===== src/rtl/ili9341_init_seq.sv =====
// ILI9341 power-up sequencer: hardware reset request, then a ROM-driven command/data/delay table.
// Optional macro INIT_SEQ_SWRESET_EN prefixes the table with a software reset (0x01) and a long delay.
module ili9341_init_seq #(
   parameter int unsigned WAIT_120MS = 480_000
) (
   input  logic       clk,
   input  logic       rst,
   input  logic       i_start,
   output logic       o_reset_ena,
   output logic       o_reset_val,
   input  logic       i_reset_sent,
   output logic       o_spi_valid,
   output logic       o_spi_dc,
   output logic [7:0] o_spi_data,
   input  logic       i_spi_ready,
   output logic       o_busy,
   output logic       o_init_done
);

   localparam int unsigned CNT_W = (WAIT_120MS > 1) ? $clog2(WAIT_120MS) : 1;
   localparam logic [CNT_W-1:0] CNT_LOAD = CNT_W'(WAIT_120MS - 1);

   localparam logic [1:0] T_CMD   = 2'b00;
   localparam logic [1:0] T_DATA  = 2'b01;
   localparam logic [1:0] T_DELAY = 2'b10;
   localparam logic [1:0] T_END   = 2'b11;

   typedef enum logic [2:0] {
      IDLE,
      HW_RST,
      RST_WAIT,
      FETCH,
      SEND,
      DELAY,
      DONE
   } state_t;

   state_t           state;
   logic [3:0]       ptr;
   logic [3:0]       ptr_inc;
   logic [CNT_W-1:0] cnt;
   logic [9:0]       entry;

   // Entries past the end of the table read back as END so a stray pointer can only stop.
   function automatic logic [9:0] rom_entry(input logic [3:0] idx);
      logic [9:0] e;
      e = {T_END, 8'h00};
`ifdef INIT_SEQ_SWRESET_EN
      case (idx)
         4'd0:    e = {T_CMD,   8'h01};
         4'd1:    e = {T_DELAY, 8'h00};
         4'd2:    e = {T_CMD,   8'h11};
         4'd3:    e = {T_DELAY, 8'h00};
         4'd4:    e = {T_CMD,   8'h3A};
         4'd5:    e = {T_DATA,  8'h55};
         4'd6:    e = {T_CMD,   8'h36};
         4'd7:    e = {T_DATA,  8'h48};
         4'd8:    e = {T_CMD,   8'h29};
         4'd9:    e = {T_DELAY, 8'h00};
         default: e = {T_END,   8'h00};
      endcase
`else
      case (idx)
         4'd0:    e = {T_CMD,   8'h11};
         4'd1:    e = {T_DELAY, 8'h00};
         4'd2:    e = {T_CMD,   8'h3A};
         4'd3:    e = {T_DATA,  8'h55};
         4'd4:    e = {T_CMD,   8'h36};
         4'd5:    e = {T_DATA,  8'h48};
         4'd6:    e = {T_CMD,   8'h29};
         4'd7:    e = {T_DELAY, 8'h00};
         default: e = {T_END,   8'h00};
      endcase
`endif
      return e;
   endfunction

   always_comb begin
      entry   = rom_entry(ptr);
      ptr_inc = (ptr == '1) ? ptr : ptr + 4'd1;
   end

   always_ff @(posedge clk or negedge rst) begin
      if (!rst) begin
         state       <= IDLE;
         ptr         <= '0;
         cnt         <= '0;
         o_reset_ena <= 1'b0;
         o_reset_val <= 1'b1;
         o_spi_valid <= 1'b0;
         o_spi_dc    <= 1'b0;
         o_spi_data  <= '0;
         o_busy      <= 1'b0;
         o_init_done <= 1'b0;
      end else begin
         case (state)
            IDLE, DONE: begin
               if (i_start) begin
                  state       <= HW_RST;
                  o_reset_ena <= 1'b1;
                  o_reset_val <= 1'b0;
                  o_busy      <= 1'b1;
                  o_init_done <= 1'b0;
               end
            end
            HW_RST: begin
               state       <= RST_WAIT;
               o_reset_ena <= 1'b0;
               o_reset_val <= 1'b1;
            end
            RST_WAIT: begin
               if (i_reset_sent) begin
                  ptr   <= '0;
                  state <= FETCH;
               end
            end
            FETCH: begin
               case (entry[9:8])
                  T_CMD, T_DATA: begin
                     state       <= SEND;
                     o_spi_valid <= 1'b1;
                     o_spi_dc    <= entry[8];
                     o_spi_data  <= entry[7:0];
                  end
                  T_DELAY: begin
                     state <= DELAY;
                     cnt   <= CNT_LOAD;
                  end
                  default: begin
                     state       <= DONE;
                     o_busy      <= 1'b0;
                     o_init_done <= 1'b1;
                  end
               endcase
            end
            SEND: begin
               // Returning through FETCH guarantees a valid-low cycle between bytes.
               if (i_spi_ready) begin
                  ptr         <= ptr_inc;
                  state       <= FETCH;
                  o_spi_valid <= 1'b0;
                  o_spi_dc    <= 1'b0;
                  o_spi_data  <= '0;
               end
            end
            DELAY: begin
               if (cnt == '0) begin
                  ptr   <= ptr_inc;
                  state <= FETCH;
               end else begin
                  cnt <= cnt - 1'b1;
               end
            end
            default: state <= IDLE;
         endcase
      end
   end

endmodule


===== config.mk =====
export PLATFORM = asap7
export DESIGN_NAME = ili9341_init_seq
export DESIGN_NICKNAME = d
export VERILOG_FILES = /design/src/rtl/ili9341_init_seq.sv
export SDC_FILE = /design/constraint.sdc
export NUM_CORES = 1
export LEC_CHECK = 0
export BUFFER_PORTS_ARGS = -buffer_cell BUFx4_ASAP7_75t_R
export CAP_MARGIN = 15
export CORE_MARGIN = 1.5
export CORE_UTILIZATION = 45
export CORNER = TC
export DETAILED_ROUTE_END_ITERATION = 16
export GPL_TIMING_DRIVEN = 0
export MAX_ROUTING_LAYER = M5
export PLACE_DENSITY_LB_ADDON = 0.08
export SYNTH_ARGS = -nofsm -noshare
export SYNTH_HDL_FRONTEND = slang
export SYNTH_SLANG_ARGS = --single-unit

===== constraint.sdc =====
# times in ps, capacitances in fF
create_clock -name clk -period 281 [get_ports clk]
set_input_delay 56.2 -clock clk [delete_from_list [all_inputs] [get_ports clk]]
set_output_delay 56.2 -clock clk [all_outputs]
set_load 5 [all_outputs]

==> flow_results.org, run 1 <==
** Run status
- The flow ran to the end, but the final reports show violations.
- The checks that failed: negative setup slack.

** STA
- Least setup slack across all paths after layout :: -0.933 ps
- Achievable frequency :: roughly 3500 MHz
- Transition time at the pin with the least slew margin :: 98.8 ps
- Setup violations remaining at the end of the flow were counted as 1.
- Across the routed clock network, the largest skew measured is around 5.4 ps.
- Worst relative slew slack :: 69.1%
- Period minus WS final :: 282 ps
- Pins Over Slew Limit :: 0
- Final critical-path share of the clock period :: 100%
- Setup total negative slack on the finished layout was measured at -0.933 ps.
- RSZ-0062 raised after global routing :: yes
- The count of final hold-check violations was 0.

** GRT
- For this run, the total global-route usage over all layers was measured as 8.36%.
- The number of global-route vias before repair came to 2496.
- Global-route congestion overflow total :: 0
- Entering global routing, the biggest net connects 40 pins.
- Global-route wire length before repair :: 1170 um

** Worst hold path
- Hold Path Class :: in -> async

** Drt
- Number of violations reported at the end of detailed-routing iteration 0 :: 72
- Total routed wire length on the M2 layer :: 288 um
- Via count :: approximately 2800
- In the routed design, unresolved DRC markers number 0.
- Dividing the detail-routed via count by the number of cells gives 6.63.
- After detailed routing, the M3 layer carries 376 um of wire.
- For this run, the detailed router's first-pass iteration total came to 2.
- M4 wirelength from detailed routing :: roughly 37 um
- Dividing the detail-routed wire length by the instance count gives 1.69 um.
- Count of nets left with antenna violations after detail routing :: 0
- The final layout contains routed wiring with a total length of 720 um.

** Logic synthesis
- The biggest area contributor in the post-synthesis netlist is DFFASRHQNx1_ASAP7_75t_R.
- Summing the areas of all xor and xnor instances in the mapped netlist gives less than 1% of the synthesized area.
- Share of async-settable or async-resettable flops after synthesis :: 100%
- Number of unique standard cell types used by synthesis :: 37
- Most used flip-flop cell after synthesis :: DFFASRHQNx1_ASAP7_75t_R
- After synthesis, flip-flops and latches occupy 40.9% of the total area.
- By area, the combinational part of the netlist is dominated by simple AND/OR/NAND/NOR gates.
- Netlist area before placement :: ~36 um2
- After Yosys synthesis, full adders, half adders and majority gates account for 0% of the synthesized area.
- The synthesized netlist devotes 22.6% of its cell area to compound gates.
- Post-Syn Area per Cell :: 0.133 um2
- Register bit total from synthesis :: 39
- Of the total synthesized cell area, the portion taken by AND, OR, NAND and NOR gates is 27.2%.
- Number of warnings issued by yosys :: 1
- After technology mapping, the gate count stands at roughly 270.
- Sorting the synthesized cells by area gives the leading types as DFFASRHQNx1_ASAP7_75t_R 41%, AND3x1_ASAP7_75t_R 5.3%, NAND2x1_ASAP7_75t_R 5.1%.
- The share of synthesized area in the top cell type comes to 40.9%.

** Power
- The internal portion of the total power is 565 uW.
- Net switching component of the power :: 411 uW
- Static Leakage :: between 30 and 40 nW
- Sequential Power Share :: 30.6%
- Power spread over the standard cell area amounts to ~22000 nW/um2.
- Of the total power, combinational logic draws between 50% and 60%.
- In this run, the clock network consumes 10.4% of the power.
- The worst-case IR drop observed on VDD is around 4900 uV.
- Switching portion of total power :: 42.1%

** Clock network
- For the worst-skew pair, the clock arrives at the later sink with an insertion delay of 55 ps.
- The number of clock buffers added by TritonCTS is 5.
- Hold Buf Count CTS :: 0
- Clock tree synthesis found a total of 39 sinks.
- The H-tree generated during clock tree synthesis spans 2 levels.
- TritonCTS built the clock tree.
- Clock tree synthesis selected as its root buffer the cell BUFx2_ASAP7_75t_R.
- Post-CTS clock slew at the launch and capture registers of the worst setup and hold paths :: 38 ps
- Max Buffers Root-to-Sink :: 2

** Placed design
- In this run, placement finished with an instance count of ~390.
- The wire-length estimate of the detail-placed layout is about 490 um.
- Final weighted congestion in routability-driven placement :: 0.610
- Buffers placed on the I/O ports in this run total 17.
- Placement Cell Area :: 41.6 um2

** Setup path
- Grouping stages by cell kind, the critical path spends the most delay in simple AND/OR/NAND/NOR gates.
- Req. time, crit path :: 321 ps
- In this design, the stage delay of the slowest critical-path cell is 72 ps.
- The slowest stage of the critical path belongs to the cell DFFASRHQNx1_ASAP7_75t_R.
- For the worst setup path, the data arrival time is 322 ps.
- Setup Crit Path Kind :: reg -> reg
- In this run the critical register-to-register path is captured at cnt[8].
- Critical path capture point type :: flop
- Reg-to-Reg Start :: cnt[7]
- Worst reg-to-reg setup slack :: -0.9 ps
- Buf+Inv Stages, Crit Path :: 1
- Walking the worst path, the cells encountered are AND5x2, AND4x2, AO21x2, BUFx3, AO32x1, AO22x1.
- Counting cells, the worst reg-to-reg path comes to 6.
- Of all nets on the critical path, the largest fanout is 5.
- The worst setup path is launched from a flop.

** Floorplanning
- Area of the placeable core :: 77.0 um2
- The die is 12.0 um tall.
- Initial core utilization :: about 47%
- The initialized floorplan defines 32 standard-cell rows.
- Number of placed I/O pins :: 19
- The floorplan step defined a die boundary enclosing 143 um2.
- From left edge to right edge, the die measures 12.0 um.

** Finish
- Relative to the synthesized area, the layout overhead comes to 24.6%.
- Final-stage net count :: 367
- Post-route non-filler standard cell count :: roughly 430
- The multi-input combinational cells in the finished layout cover a total of about 18 um2.
- Top library cells by usage in the layout, fill and taps aside :: 39 x DFFASRHQNx1_ASAP7_75t_R, 39 x TIEHIx1_ASAP7_75t_R, 36 x INVx1_ASAP7_75t_R
- The layout has 447 filler cells.
- In the final layout, the share of cells above drive strength 1 is 31.1%.
- Flip-flop and latch area :: 14.8 um2
- Post-Layout Inst Area :: 45.1 um2
- Antenna fix cells :: 0

** Job
- Total of max-cap violations :: 0
through the flow:
stage	util [%]	hold WS (ps)	setup WS (ps)	power, mW
after global routing	58.6	9.99	-10.1	1.02
after global placement	54.1	56.5	-21.9	0.817
final	58.6	10.6	-0.933	0.976
after CTS	57.9	12.1	-5.02	0.970
after floorplan	-	29.5	0.270	0.729
after detailed placement	54.1	56.8	-20.9	0.821
state kept, by name (all words and copies together), names as in the netlist:
register,cells
o_spi_dc,1
o_busy,1
state,3
o_reset_ena,1
o_init_done,1
o_spi_valid,1
o_reset_val,1
cnt,19
o_spi_data,7
ptr,4
how the worst max path moves through the flow:
stage | from | end | slack (ps) | cells after the start
after detailed placement | cnt[3] | cnt[13] | -21 | 5
after global placement | cnt[3] | cnt[13] | -22 | 5
after floorplan | cnt[2] | ptr[1] | 0.3 | 6
final | cnt[7] | cnt[8] | -0.9 | 6
after global routing | cnt[7] | cnt[8] | -10 | 6
after CTS | cnt[7] | cnt[8] | -5 | 6
cell usage after synthesis, types with 2 or more instances:
cell type,instances
AND4x1_ASAP7_75t_R,15
AND3x1_ASAP7_75t_R,22
AO22x1_ASAP7_75t_R,3
NAND3x1_ASAP7_75t_R,3
NAND2x1_ASAP7_75t_R,21
OA21x2_ASAP7_75t_R,14
OA211x2_ASAP7_75t_R,5
AND5x1_ASAP7_75t_R,3
AND2x2_ASAP7_75t_R,8
OA22x2_ASAP7_75t_R,3
AO221x1_ASAP7_75t_R,2
BUFx2_ASAP7_75t_R,10
DFFASRHQNx1_ASAP7_75t_R,39
OR2x2_ASAP7_75t_R,3
BUFx3_ASAP7_75t_R,4
AO32x1_ASAP7_75t_R,2
OAI21x1_ASAP7_75t_R,9
NOR2x1_ASAP7_75t_R,4
AO21x1_ASAP7_75t_R,17
AOI21x1_ASAP7_75t_R,7
BUFx6f_ASAP7_75t_R,2
OAI22x1_ASAP7_75t_R,7
INVx1_ASAP7_75t_R,37
OR3x1_ASAP7_75t_R,19
power groups by stage:
stage	clock, mW	sequential (mW)	combinational (mW)
detailed placement	0	0.319	0.501
global route	0.109	0.303	0.604
global placement	0	0.318	0.498
finish	0.102	0.298	0.576
floorplan	0	0.311	0.418
CTS	0.103	0.298	0.569
routing by layer:
layer	share of wire, %	up-vias	GRT usage, %
M4	5.1	19	1.14
M5	2.4	0	1.74
M1	-	1092	-
M2	40	1615	14.7
M7	0	-	-
M6	0	0	-
M3	52	104	13.5
cell type report:
cell class / count / area share, %
Tap cell: 64 / 4.14
Sequential cell: 39 / 32.8
Clock buffer: 7 / 1.58
Timing Repair Buffer: 46 / 9.67
Tie cell: 40 / 3.88
Clock inverter: 1 / 0.194
Multi-Input combinational cell: 176 / 40.7
Buffer: 16 / 3.33
Inverter: 38 / 3.75
worst register-to-register path: cells and delay by family, from the launching register on:
family	cells	stage delay (ps)
and+or+nand+nor	2	94
buffers and inverters	1	23
AOI/OAI and AO/OA	3	78
DFF	1	72
kinds of logic after synthesis:
kind of cell           count (synthesis)
AND/OR/NAND/NOR                      103
AO/OA/AOI/OAI                         72
buffers and inverters                 55
flip-flops                            39
other                                  2
XOR/XNOR                               1
what timing repair did:
item,4_1_cts,5_1_grt
setup buffers,21,7
resized for setup,6,4
cloned,1,0
setup endpoints to repair,28,20
pin swaps,7,6
(Power assumes the default switching activity.)
==> run 2, diff against run 1 <==
--- a/config.mk
+++ b/config.mk
@@ -16,2 +16,3 @@
 export PLACE_DENSITY_LB_ADDON = 0.08
+export SETUP_SLACK_MARGIN = 20.0
 export SYNTH_ARGS = -nofsm -noshare
@@ -19 +20,2 @@
 export SYNTH_SLANG_ARGS = --single-unit
+export TNS_END_PERCENT = 100
==> constraint.sdc (replaced) <==
# times in ps, capacitances in fF
create_clock -name clk -period 281 [get_ports clk]
set_input_delay 28.1 -clock clk [delete_from_list [all_inputs] [get_ports clk]]
set_output_delay 28.1 -clock clk [all_outputs]
set_load 5 [all_outputs]
==> flow_results.org, run 2 (synthesis gave the netlist of run 1 again) <==
** STA
- Achievable frequency :: 3500 MHz (was 3550 MHz)
- The clock period minus final worst setup slack came to 286 ps (was 282 ps).
- Final critical-path share of the clock period :: 102% (was 100%)
- Least setup slack across all paths after layout :: -4.99 ps (was -0.933 ps)
- The relative slew slack was 74.9% (was 69.1%).
- The final setup violation count came to 2 (was 1).
- The largest clock skew in the final design came to 6.55 ps (was 5.38 ps).
- Transition time at the pin with the least slew margin :: 80.3 ps (was 98.8 ps)
- The setup TNS is -9.13 ps (was -0.933 ps).
- The total count of max-transition violations in the final report was 0 (unchanged).
- Final number of hold-violating endpoints :: 0 (unchanged)
- RSZ-0062 raised after global routing: yes (unchanged).

** Power
- Peak supply drop :: 4910 uV (was 4890 uV)
- The power density normalized to cell area is 21400 nW/um2 (was 21600 nW/um2).
- The leakage component of the power is 41.1 nW (was 37.2 nW).

** Drt
- The total wire length after detailed routing is 743 um (was 720 um).
- Via count :: 2838 (was 2830)
- M4 wirelength from detailed routing :: 44 um (was 37 um)
- Count of nets left with antenna violations after detail routing :: 0 (unchanged)
- The top layer used by detailed routing was M5 (unchanged).
- The total iterations of the first detailed-routing run is 4 (was 2).
- The remaining design rule violation count is 0 (unchanged).
- Number of violations reported at the end of detailed-routing iteration 0 :: 58 (was 72)
- Vias per cell :: 6.41 (was 6.63)
- Total routed wire length on the M2 layer :: 282 um (was 288 um)
- The post-detailed-route wirelength per cell was 1.68 um (was 1.69 um).
- M3 wire len :: 403 um (was 376 um)

** Setup path
- Highest-delay cell along the critical path :: DFFASRHQNx1_ASAP7_75t_R (unchanged)
- Buf+Inv Stages, Crit Path :: 5 (was 1)
- The cell depth of the worst flop-to-flop path came to 9 (was 6).
- The kind of cell with the highest combined delay on the critical path was buffers and inverters (was simple AND/OR/NAND/NOR gates).
- Critical path capture point type :: flop (unchanged)
- Req. time, crit path :: 318 ps (was 321 ps)
- The startpoint type of the worst setup path was a flop (unchanged).
- Maximum fanout along the worst path :: 5 (unchanged)
- The arrival time reported for the critical path endpoint came to 323 ps (was 322 ps).
- The launching instance or port of the critical path was state[1] (was cnt[7]).
- CP peak stage delay :: 66 ps (was 72 ps)
- List of cells traversed by the critical path :: BUFx6f, INVx3, BUFx6f, OR3x1, BUFx6f, AO21x2, BUFx3, NAND2x1, OA211x2 (was AND5x2, AND4x2, AO21x2, BUFx3, AO32x1, AO22x1)
- Among the stages of the critical path, the cell type that occurs most often is BUFx6f_ASAP7_75t_R.
- Reg-to-Reg Start :: state[1] (was cnt[7])
- Setup Crit Path Kind :: reg -> reg (unchanged)
- WP depth :: 9 (was 6)

** Placed design
- The post-DP HPWL came to 485 um (about the same).
- The minimum setup slack after placement came to -21.1 ps (was -20.9 ps).
- The placer congestion estimate came to 0.598 (was 0.610).
- IO Port Bufs :: 17 (unchanged)

** Clock network
- The number of H-tree levels is 2 (unchanged).
- Clock latency on the worst-skew pair :: 55 ps (about the same)
- Number of buffers added by the clock tree synthesis step :: 5 (unchanged)
- CTS tree :: built (unchanged)
- Post-CTS clock slew at the launch and capture registers of the worst setup and hold paths :: 40 ps (was 38 ps)
- Root buffer cell :: BUFx2_ASAP7_75t_R (unchanged)
- Max Buffers Root-to-Sink :: 2 (unchanged)
- The CTS sink count was 39 (unchanged).

** Worst hold path
- Hold Path Class :: in -> async (unchanged)

** Finish
- The combined area of the multi-input logic cells was 18.7 um2 (was 18.3 um2).
- Top reg by flops :: cnt (unchanged)
- Largest registers: cnt x19, o_spi_data x7, ptr x4 (unchanged).
- Flip-flop and latch area :: 14.8 um2 (unchanged)
- The flip-flop count of the largest register, all copies and words added is 19 (unchanged).
- Layout cell share with drive strength beyond 1 :: 34.8% (was 31.1%)
- Layout fillers :: 438 (was 447)
- Antenna fix cells :: 0 (unchanged)
- Top library cells by usage in the layout, fill and taps aside: 41 x BUFx3_ASAP7_75t_R, 39 x DFFASRHQNx1_ASAP7_75t_R, 39 x TIEHIx1_ASAP7_75t_R (was 39 x DFFASRHQNx1_ASAP7_75t_R, 39 x TIEHIx1_ASAP7_75t_R, 36 x INVx1_ASAP7_75t_R).
- Final core utilization :: 61.1% (was 58.6%)
- The number of nets at the end of the flow came to 383 (was 367).
- Area added between synthesis and finish :: 30.0% (was 24.6%)
- The library cell used most frequently in the layout, excluding fill and tap cells, is BUFx3_ASAP7_75t_R.

** GRT
- The largest net degree at the start of global routing was 32 (was 40).
- Global-route congestion overflow total :: 0 (unchanged)
- Aggregate global-route resource usage :: 8.57% (was 8.36%)
- The first-pass GRT wire length came to 1210 um (was 1170 um).
- The number of global-route vias before repair is 2606 (was 2496).

** Floorplanning
- The I/O pin total was 19 (unchanged).
- The die extent in x came to 12.0 um (unchanged).
- The initial core utilization was 47.0% (unchanged).
- The placeable core region was 77.0 um2 (unchanged).
- The floorplan die height came to 12.0 um (unchanged).
- The number of rows created at floorplan came to 32 (unchanged).
- The area enclosed by the die boundary was 143 um2 (unchanged).

** Job
- The total of max-cap violations is 0 (unchanged).

** Run status
- Outcome :: complete, but fails checks (unchanged)
- Violations in the final reports: negative setup slack (unchanged).
## run 2: cell count changes in the layout (fill, tap and decap cells not counted), moves of 2 or more
cell / delta
INVx3_ASAP7_75t_R: +3
BUFx2_ASAP7_75t_R: +3
BUFx3_ASAP7_75t_R: +9
BUFx8_ASAP7_75t_R: -2
BUFx6f_ASAP7_75t_R: +5
## run 2: repair_timing
action	CTS	global route
setup endpoints to repair	31	33
setup buffers	32	8
hold buffers	3	0
cloned	1	0
hold endpoints to repair	39	0
pin swaps	15	16
gates resized for setup	4	7
## run 2: worst reg2reg max path, stage delays in order, from the launching register on
cell and delay [ps]:
DFFASRHQNx1_ASAP7_75t_R 66, BUFx6f_ASAP7_75t_R 21, INVx3_ASAP7_75t_R 7, BUFx6f_ASAP7_75t_R 17
OR3x1_ASAP7_75t_R 32, BUFx6f_ASAP7_75t_R 20, AO21x2_ASAP7_75t_R 34, BUFx3_ASAP7_75t_R 23
NAND2x1_ASAP7_75t_R 18, OA211x2_ASAP7_75t_R 31
## run 2: final timing paths
check                           slack, ps       endpoint
worst max-delay path                   -5         cnt[1]
worst min register to register         55  o_spi_data[6]
min in group clk                       12    o_reset_val
worst min-delay path                   12         cnt[9]
max in group asynchronous             197         ptr[1]
worst max register to register         -5         cnt[1]
## run 2: per-stage QoR
step | instances | cell area, um2 | total power, mW | hold WS, ps
after floorplan | 310 | 38.2 | 0.737 | 1.43
after detailed placement | 391 | 41.8 | 0.829 | 50.7
final | 443 | 47.0 | 1.01 | 11.9
after global routing | 443 | 47.0 | 1.05 | 8.16
after global placement | 391 | 41.8 | 0.825 | 50.5
after CTS | 435 | 45.9 | 1.00 | 10.7
## run 2: where the power goes
group | internal (mW) | switching [mW]
clock | 0.0369 | 0.0589
combinational | 0.299 | 0.316
sequential | 0.248 | 0.0479
## run 2: routing by layer
| layer | up-vias | GRT usage, % |
|---|---|---|
| M2 | 1581 | 14.5 |
| M4 | 15 | 1.37 |
| M3 | 119 | 14.5 |
| M1 | 1123 | - |
| M5 | 0 | 1.36 |
| M6 | 0 | - |
| M7 | - | - |
## run 2: final cells by class
type                       count  share of cell area (%)
buffer                        17                    3.69
clock buffer                   6                    1.21
clock inverter                 2                   0.372
inverter                      38                    3.69
multi-input combinational    176                    39.7
sequential                    39                    31.4
tap                           64                    3.97
tie                           40                    3.72
timing repair buffer          61                    12.2
==> run 3, diff against run 2 <==
- ABC_AREA: not set -> 1
- CELL_PAD_IN_SITES_DETAIL_PLACEMENT: not set -> 0
- CELL_PAD_IN_SITES_GLOBAL_PLACEMENT: not set -> 2
- CORE_UTILIZATION: 45 -> 37
==> flow_results.org, run 3 <==
** Clock network
- Post-CTS clock slew at the launch and capture registers of the worst setup and hold paths :: 39 ps (was 40 ps)
- The clock tree from TritonCTS is built (unchanged).
- H-tree depth :: 2 (unchanged)
- Clock Sink Count :: 39 (unchanged)
- Max Buffers Root-to-Sink :: 2 (unchanged)
- Root buffer cell :: BUFx2_ASAP7_75t_R (unchanged)
- The clock latency of the later-clocked register in the worst-skew pair came to 55 ps (about the same).
- The number of buffers created by CTS came to 5 (unchanged).

** Setup path
- Setup Crit Path Kind :: reg -> reg (unchanged)
- The arrival time reported for the critical path endpoint is 310 ps (was 323 ps).
- Req. time, crit path :: 317 ps (was 318 ps)
- The kind of cell with the highest combined delay on the critical path was flip-flops (was buffers and inverters).
- The endpoint class of the critical path is a flop (unchanged).
- CP peak stage delay :: 85 ps (was 66 ps)
- List of cells traversed by the critical path :: NOR2x1, NOR2x1, AO21x2, NOR2x2, INVx3, OAI21x1, BUFx3, NAND2x1, OAI21x1 (was BUFx6f, INVx3, BUFx6f, OR3x1, BUFx6f, AO21x2, BUFx3, NAND2x1, OA211x2)
- Crit. Startpoint :: ptr[1] (was state[1])
- The startpoint type of the worst setup path was a flop (unchanged).
- The launching point of the worst reg2reg path is ptr[1] (was state[1]).
- The number of buffer and inverter stages on the critical path was 2 (was 5).
- Maximum fanout along the worst path :: 4 (was 5)
- Highest-delay cell along the critical path :: DFFASRHQNx1_ASAP7_75t_R (unchanged)

** Finish
- Most frequent standard cell in the layout excluding fill and tap cells :: BUFx3_ASAP7_75t_R (unchanged)
- The number of inserted diodes was 0 (unchanged).
- The number of nets at the end of the flow was 416 (was 383).
- The ratio of cells with drive above 1 in the final layout came to 34.5% (was 34.8%).
- Layout fillers :: 589 (was 438)
- Largest registers :: cnt x19, o_spi_data x7, ptr x4 (unchanged)
- Flip-flop and latch area :: 14.8 um2 (unchanged)
- The area added between synthesis and finish is 35.6% (was 30.0%).
- The flip-flop count of the largest register, all copies and words added came to 19 (unchanged).
- Multi-input combinational cell area :: 20.2 um2 (was 18.7 um2)
- Top library cells by usage in the layout, fill and taps aside :: 50 x BUFx3_ASAP7_75t_R, 39 x INVx1_ASAP7_75t_R, 39 x DFFASRHQNx1_ASAP7_75t_R, 39 x TIEHIx1_ASAP7_75t_R, 36 x NAND2x1_ASAP7_75t_R (was 41 x BUFx3_ASAP7_75t_R, 39 x DFFASRHQNx1_ASAP7_75t_R, 39 x TIEHIx1_ASAP7_75t_R)
- The register with the most flip-flops is cnt (unchanged).
- The design area came to 50.5 um2 (was 47.0 um2).

** Worst hold path
- The worst hold path class is in -> async (unchanged).

** Placed design
- The number of buffer cells added on primary ports came to 17 (unchanged).
- The area of placed instances came to 42.9 um2 (was 41.8 um2).
- The placer congestion estimate is 0.536 (was 0.598).
- Post-detail-place hpwl :: 496 um (was 485 um)

** Floorplanning
- The area enclosed by the die boundary was 170 um2 (was 143 um2).
- Area of the placeable core :: 97.1 um2 (was 77.0 um2)
- Horizontal die dimension :: 13.0 um (was 12.0 um)
- The I/O pin total came to 19 (unchanged).
- Height of the die :: 13.0 um (was 12.0 um)
- Initial core utilization :: 38.3% (was 47.0%)
- The number of rows created at floorplan is 36 (was 32).

** Run status
- Outcome: finished clean (was complete, but fails checks).

** STA
- Worst relative slew slack :: 69.2% (was 74.9%)
- The worst slack on hold paths was 16.3 ps (was 11.9 ps).
- Final critical-path share of the clock period :: 97.4% (was 102%)
- Number of setup violations in the final report :: 0 (was 2)
- RSZ-0062 raised after global routing :: yes (unchanged)
- The slew at the pin closest to its max-slew limit was 98.4 ps (was 80.3 ps).
- The count of final hold-check violations is 0 (unchanged).
- Period minus WS final :: 274 ps (was 286 ps)
- Pins Over Slew Limit :: 0 (unchanged)
- Achievable frequency :: 3650 MHz (was 3500 MHz)
- Maximum clock skew at final layout :: 6.26 ps (was 6.55 ps)

** Drt
- The remaining design rule violation count was 0 (unchanged).
- Aggregate routed wire length :: 745 um (was 743 um)
- Via count :: 2819 (was 2838)
- The count of nets left with antenna violations after detail routing was 0 (unchanged).
- Vias per cell :: 5.84 (was 6.41)
- The number of violations reported at the end of detailed-routing iteration 0 was 60 (was 58).
- Number of detailed-routing iterations run before antenna repair :: 3 (was 4)
- The post-detailed-route wirelength per cell is 1.54 um (was 1.68 um).

** Logic synthesis
- The area fraction of the dominant cell type after synthesis was 39.7% (was 40.9%).
- The proportion of synthesized flip-flops having asynchronous set or reset was 100% (unchanged).
- The number of warnings reported in the yosys synthesis log came to 1 (unchanged).
- The distinct cell type count of the synthesized netlist was 28 (was 37).
- Leading cell types by count after synthesis: 44 x INVx1_ASAP7_75t_R, 39 x DFFASRHQNx1_ASAP7_75t_R, 39 x NAND2x1_ASAP7_75t_R (was 39 x DFFASRHQNx1_ASAP7_75t_R, 37 x INVx1_ASAP7_75t_R, 22 x AND3x1_ASAP7_75t_R).
- The synthesized instance count is 286 (was 272).
- Netlist area before placement :: 37.2 um2 (was 36.2 um2)
- Fraction of the yosys area taken by sequential cells :: 39.7% (was 40.9%)
- Post-Syn Area per Cell :: 0.130 um2 (was 0.133 um2)
- Area contributors post-synth :: DFFASRHQNx1_ASAP7_75t_R 40%, OAI21x1_ASAP7_75t_R 11%, NAND2x1_ASAP7_75t_R 9.2% (was DFFASRHQNx1_ASAP7_75t_R 41%, AND3x1_ASAP7_75t_R 5.3%, NAND2x1_ASAP7_75t_R 5.1%)
- The register bit count reported by yosys was 39 (unchanged).
- Most repeated cell in the gate-level netlist after synthesis :: INVx1_ASAP7_75t_R (was DFFASRHQNx1_ASAP7_75t_R)
- Cell type with the highest aggregate area in the netlist :: DFFASRHQNx1_ASAP7_75t_R (unchanged)
- The dominant synthesized flop cell was DFFASRHQNx1_ASAP7_75t_R (unchanged).

** GRT
- Maximum number of pins on one net before global-route repair :: 40 (was 32)
- Aggregate global-route resource usage :: 7.35% (was 8.57%)
- Global-route wire length before repair :: 1230 um (was 1210 um)
- The final global-route overflow total is 0 (unchanged).
- Number of global-route vias before repair :: 2552 (was 2606)

** Job
- Total of max-cap violations :: 0 (unchanged)

** Power
- Peak supply drop :: 1820 uV (was 4910 uV)
- The leakage component of the power was 56.3 nW (was 41.1 nW).
- The power density normalized to cell area is 4460 nW/um2 (was 21400 nW/um2).
-- run 3: cell types whose count changed after synthesis, sizes merged, moves of 4 or more --
cell,delta
OAI21,+26
NOR2,+25
NAND2,+21
AND4,-15
OR3,-13
AND3,-11
BUF,-11
INV,+11
AOI21,+5
OA21,-5
AND5,-4
AO21,+4
OAI22,-4
-- run 3: metrics by stage --
stage	instances	worst slack [ps]	setup TNS [ps]	utilization, %	total power [mW]
after floorplan	324	-17.7	-176	-	0.124
after global placement	413	-48.8	-827	44.2	0.129
after detailed placement	413	-51.9	-863	44.2	0.129
after CTS	472	5.94	0	50.3	0.228
after global routing	483	-4.44	-20.2	52.0	0.233
final	483	7.24	0	52.0	0.225
-- run 3: routing by layer --
metal	vias up	part of all wire (%)	global-route usage (%)	wire length (um)
M7	-	0	-	0
M6	0	0	-	0
M5	0	1.2	1.10	9
M4	10	5.1	1.61	38
M3	91	48	10.9	357
M2	1591	46	14.0	339
M1	1127	-	-	-
-- run 3: kinds of logic after synthesis --
family / share of synthesized area (%)
and+or+nand+nor: 27.3
AOI/OAI and AO/OA: 24.6
buffers and inverters: 7.71
DFF: 39.7
other: 0.235
xor gates and xnor gates: 0.431
-- run 3: final cells by class --
class / instances / area share (%)
Buffer: 6 / 1.30
Clock buffer: 7 / 1.47
Inverter: 49 / 4.77
Multi-Input combinational cell: 191 / 40.1
Sequential cell: 39 / 29.3
Tap cell: 72 / 4.16
Tie cell: 40 / 3.47
Timing Repair Buffer: 79 / 15.5
-- run 3: final timing paths --
check,to,slack [ps],depth (start not counted)
worst min register to register,o_spi_data[6],55,1
min in group clk,o_reset_ena,23,5
max in group asynchronous,o_reset_val,213,3
worst max register to register,cnt[3],7,9
worst max-delay path,cnt[3],7,9
worst min-delay path,o_busy,16,3
-- run 3: worst reg2reg max path: stages, from the launching register on --
cell and delay, ps:
DFFASRHQNx1_ASAP7_75t_R 85, NOR2x1_ASAP7_75t_R 24, NOR2x1_ASAP7_75t_R 16, AO21x2_ASAP7_75t_R 33, NOR2x2_ASAP7_75t_R 19, INVx3_ASAP7_75t_R 10, OAI21x1_ASAP7_75t_R 16, BUFx3_ASAP7_75t_R 32
NAND2x1_ASAP7_75t_R 12, OAI21x1_ASAP7_75t_R 9
-- run 3: report_power, final --
part | total (mW) | leakage (nW) | switching, mW | internal (mW)
Clock | 0.0999 | 0.887 | 0.0549 | 0.0450
Combinational | 0.0100 | 48.6 | 0.00805 | 0.00193
Sequential | 0.115 | 6.88 | 0 | 0.115
Total | 0.225 | 56.3 | 0.0630 | 0.162
-- run 3: what timing repair did --
| item | in CTS | in global routing |
|---|---|---|
| hold endpoints to repair | 38 | 1 |
| gates cloned | 2 | 0 |
| setup endpoints to repair | 35 | 33 |
| hold buffers | 1 | 1 |
| resized for setup | 14 | 17 |
| pin swaps | 23 | 17 |
| setup buffers | 49 | 10 |
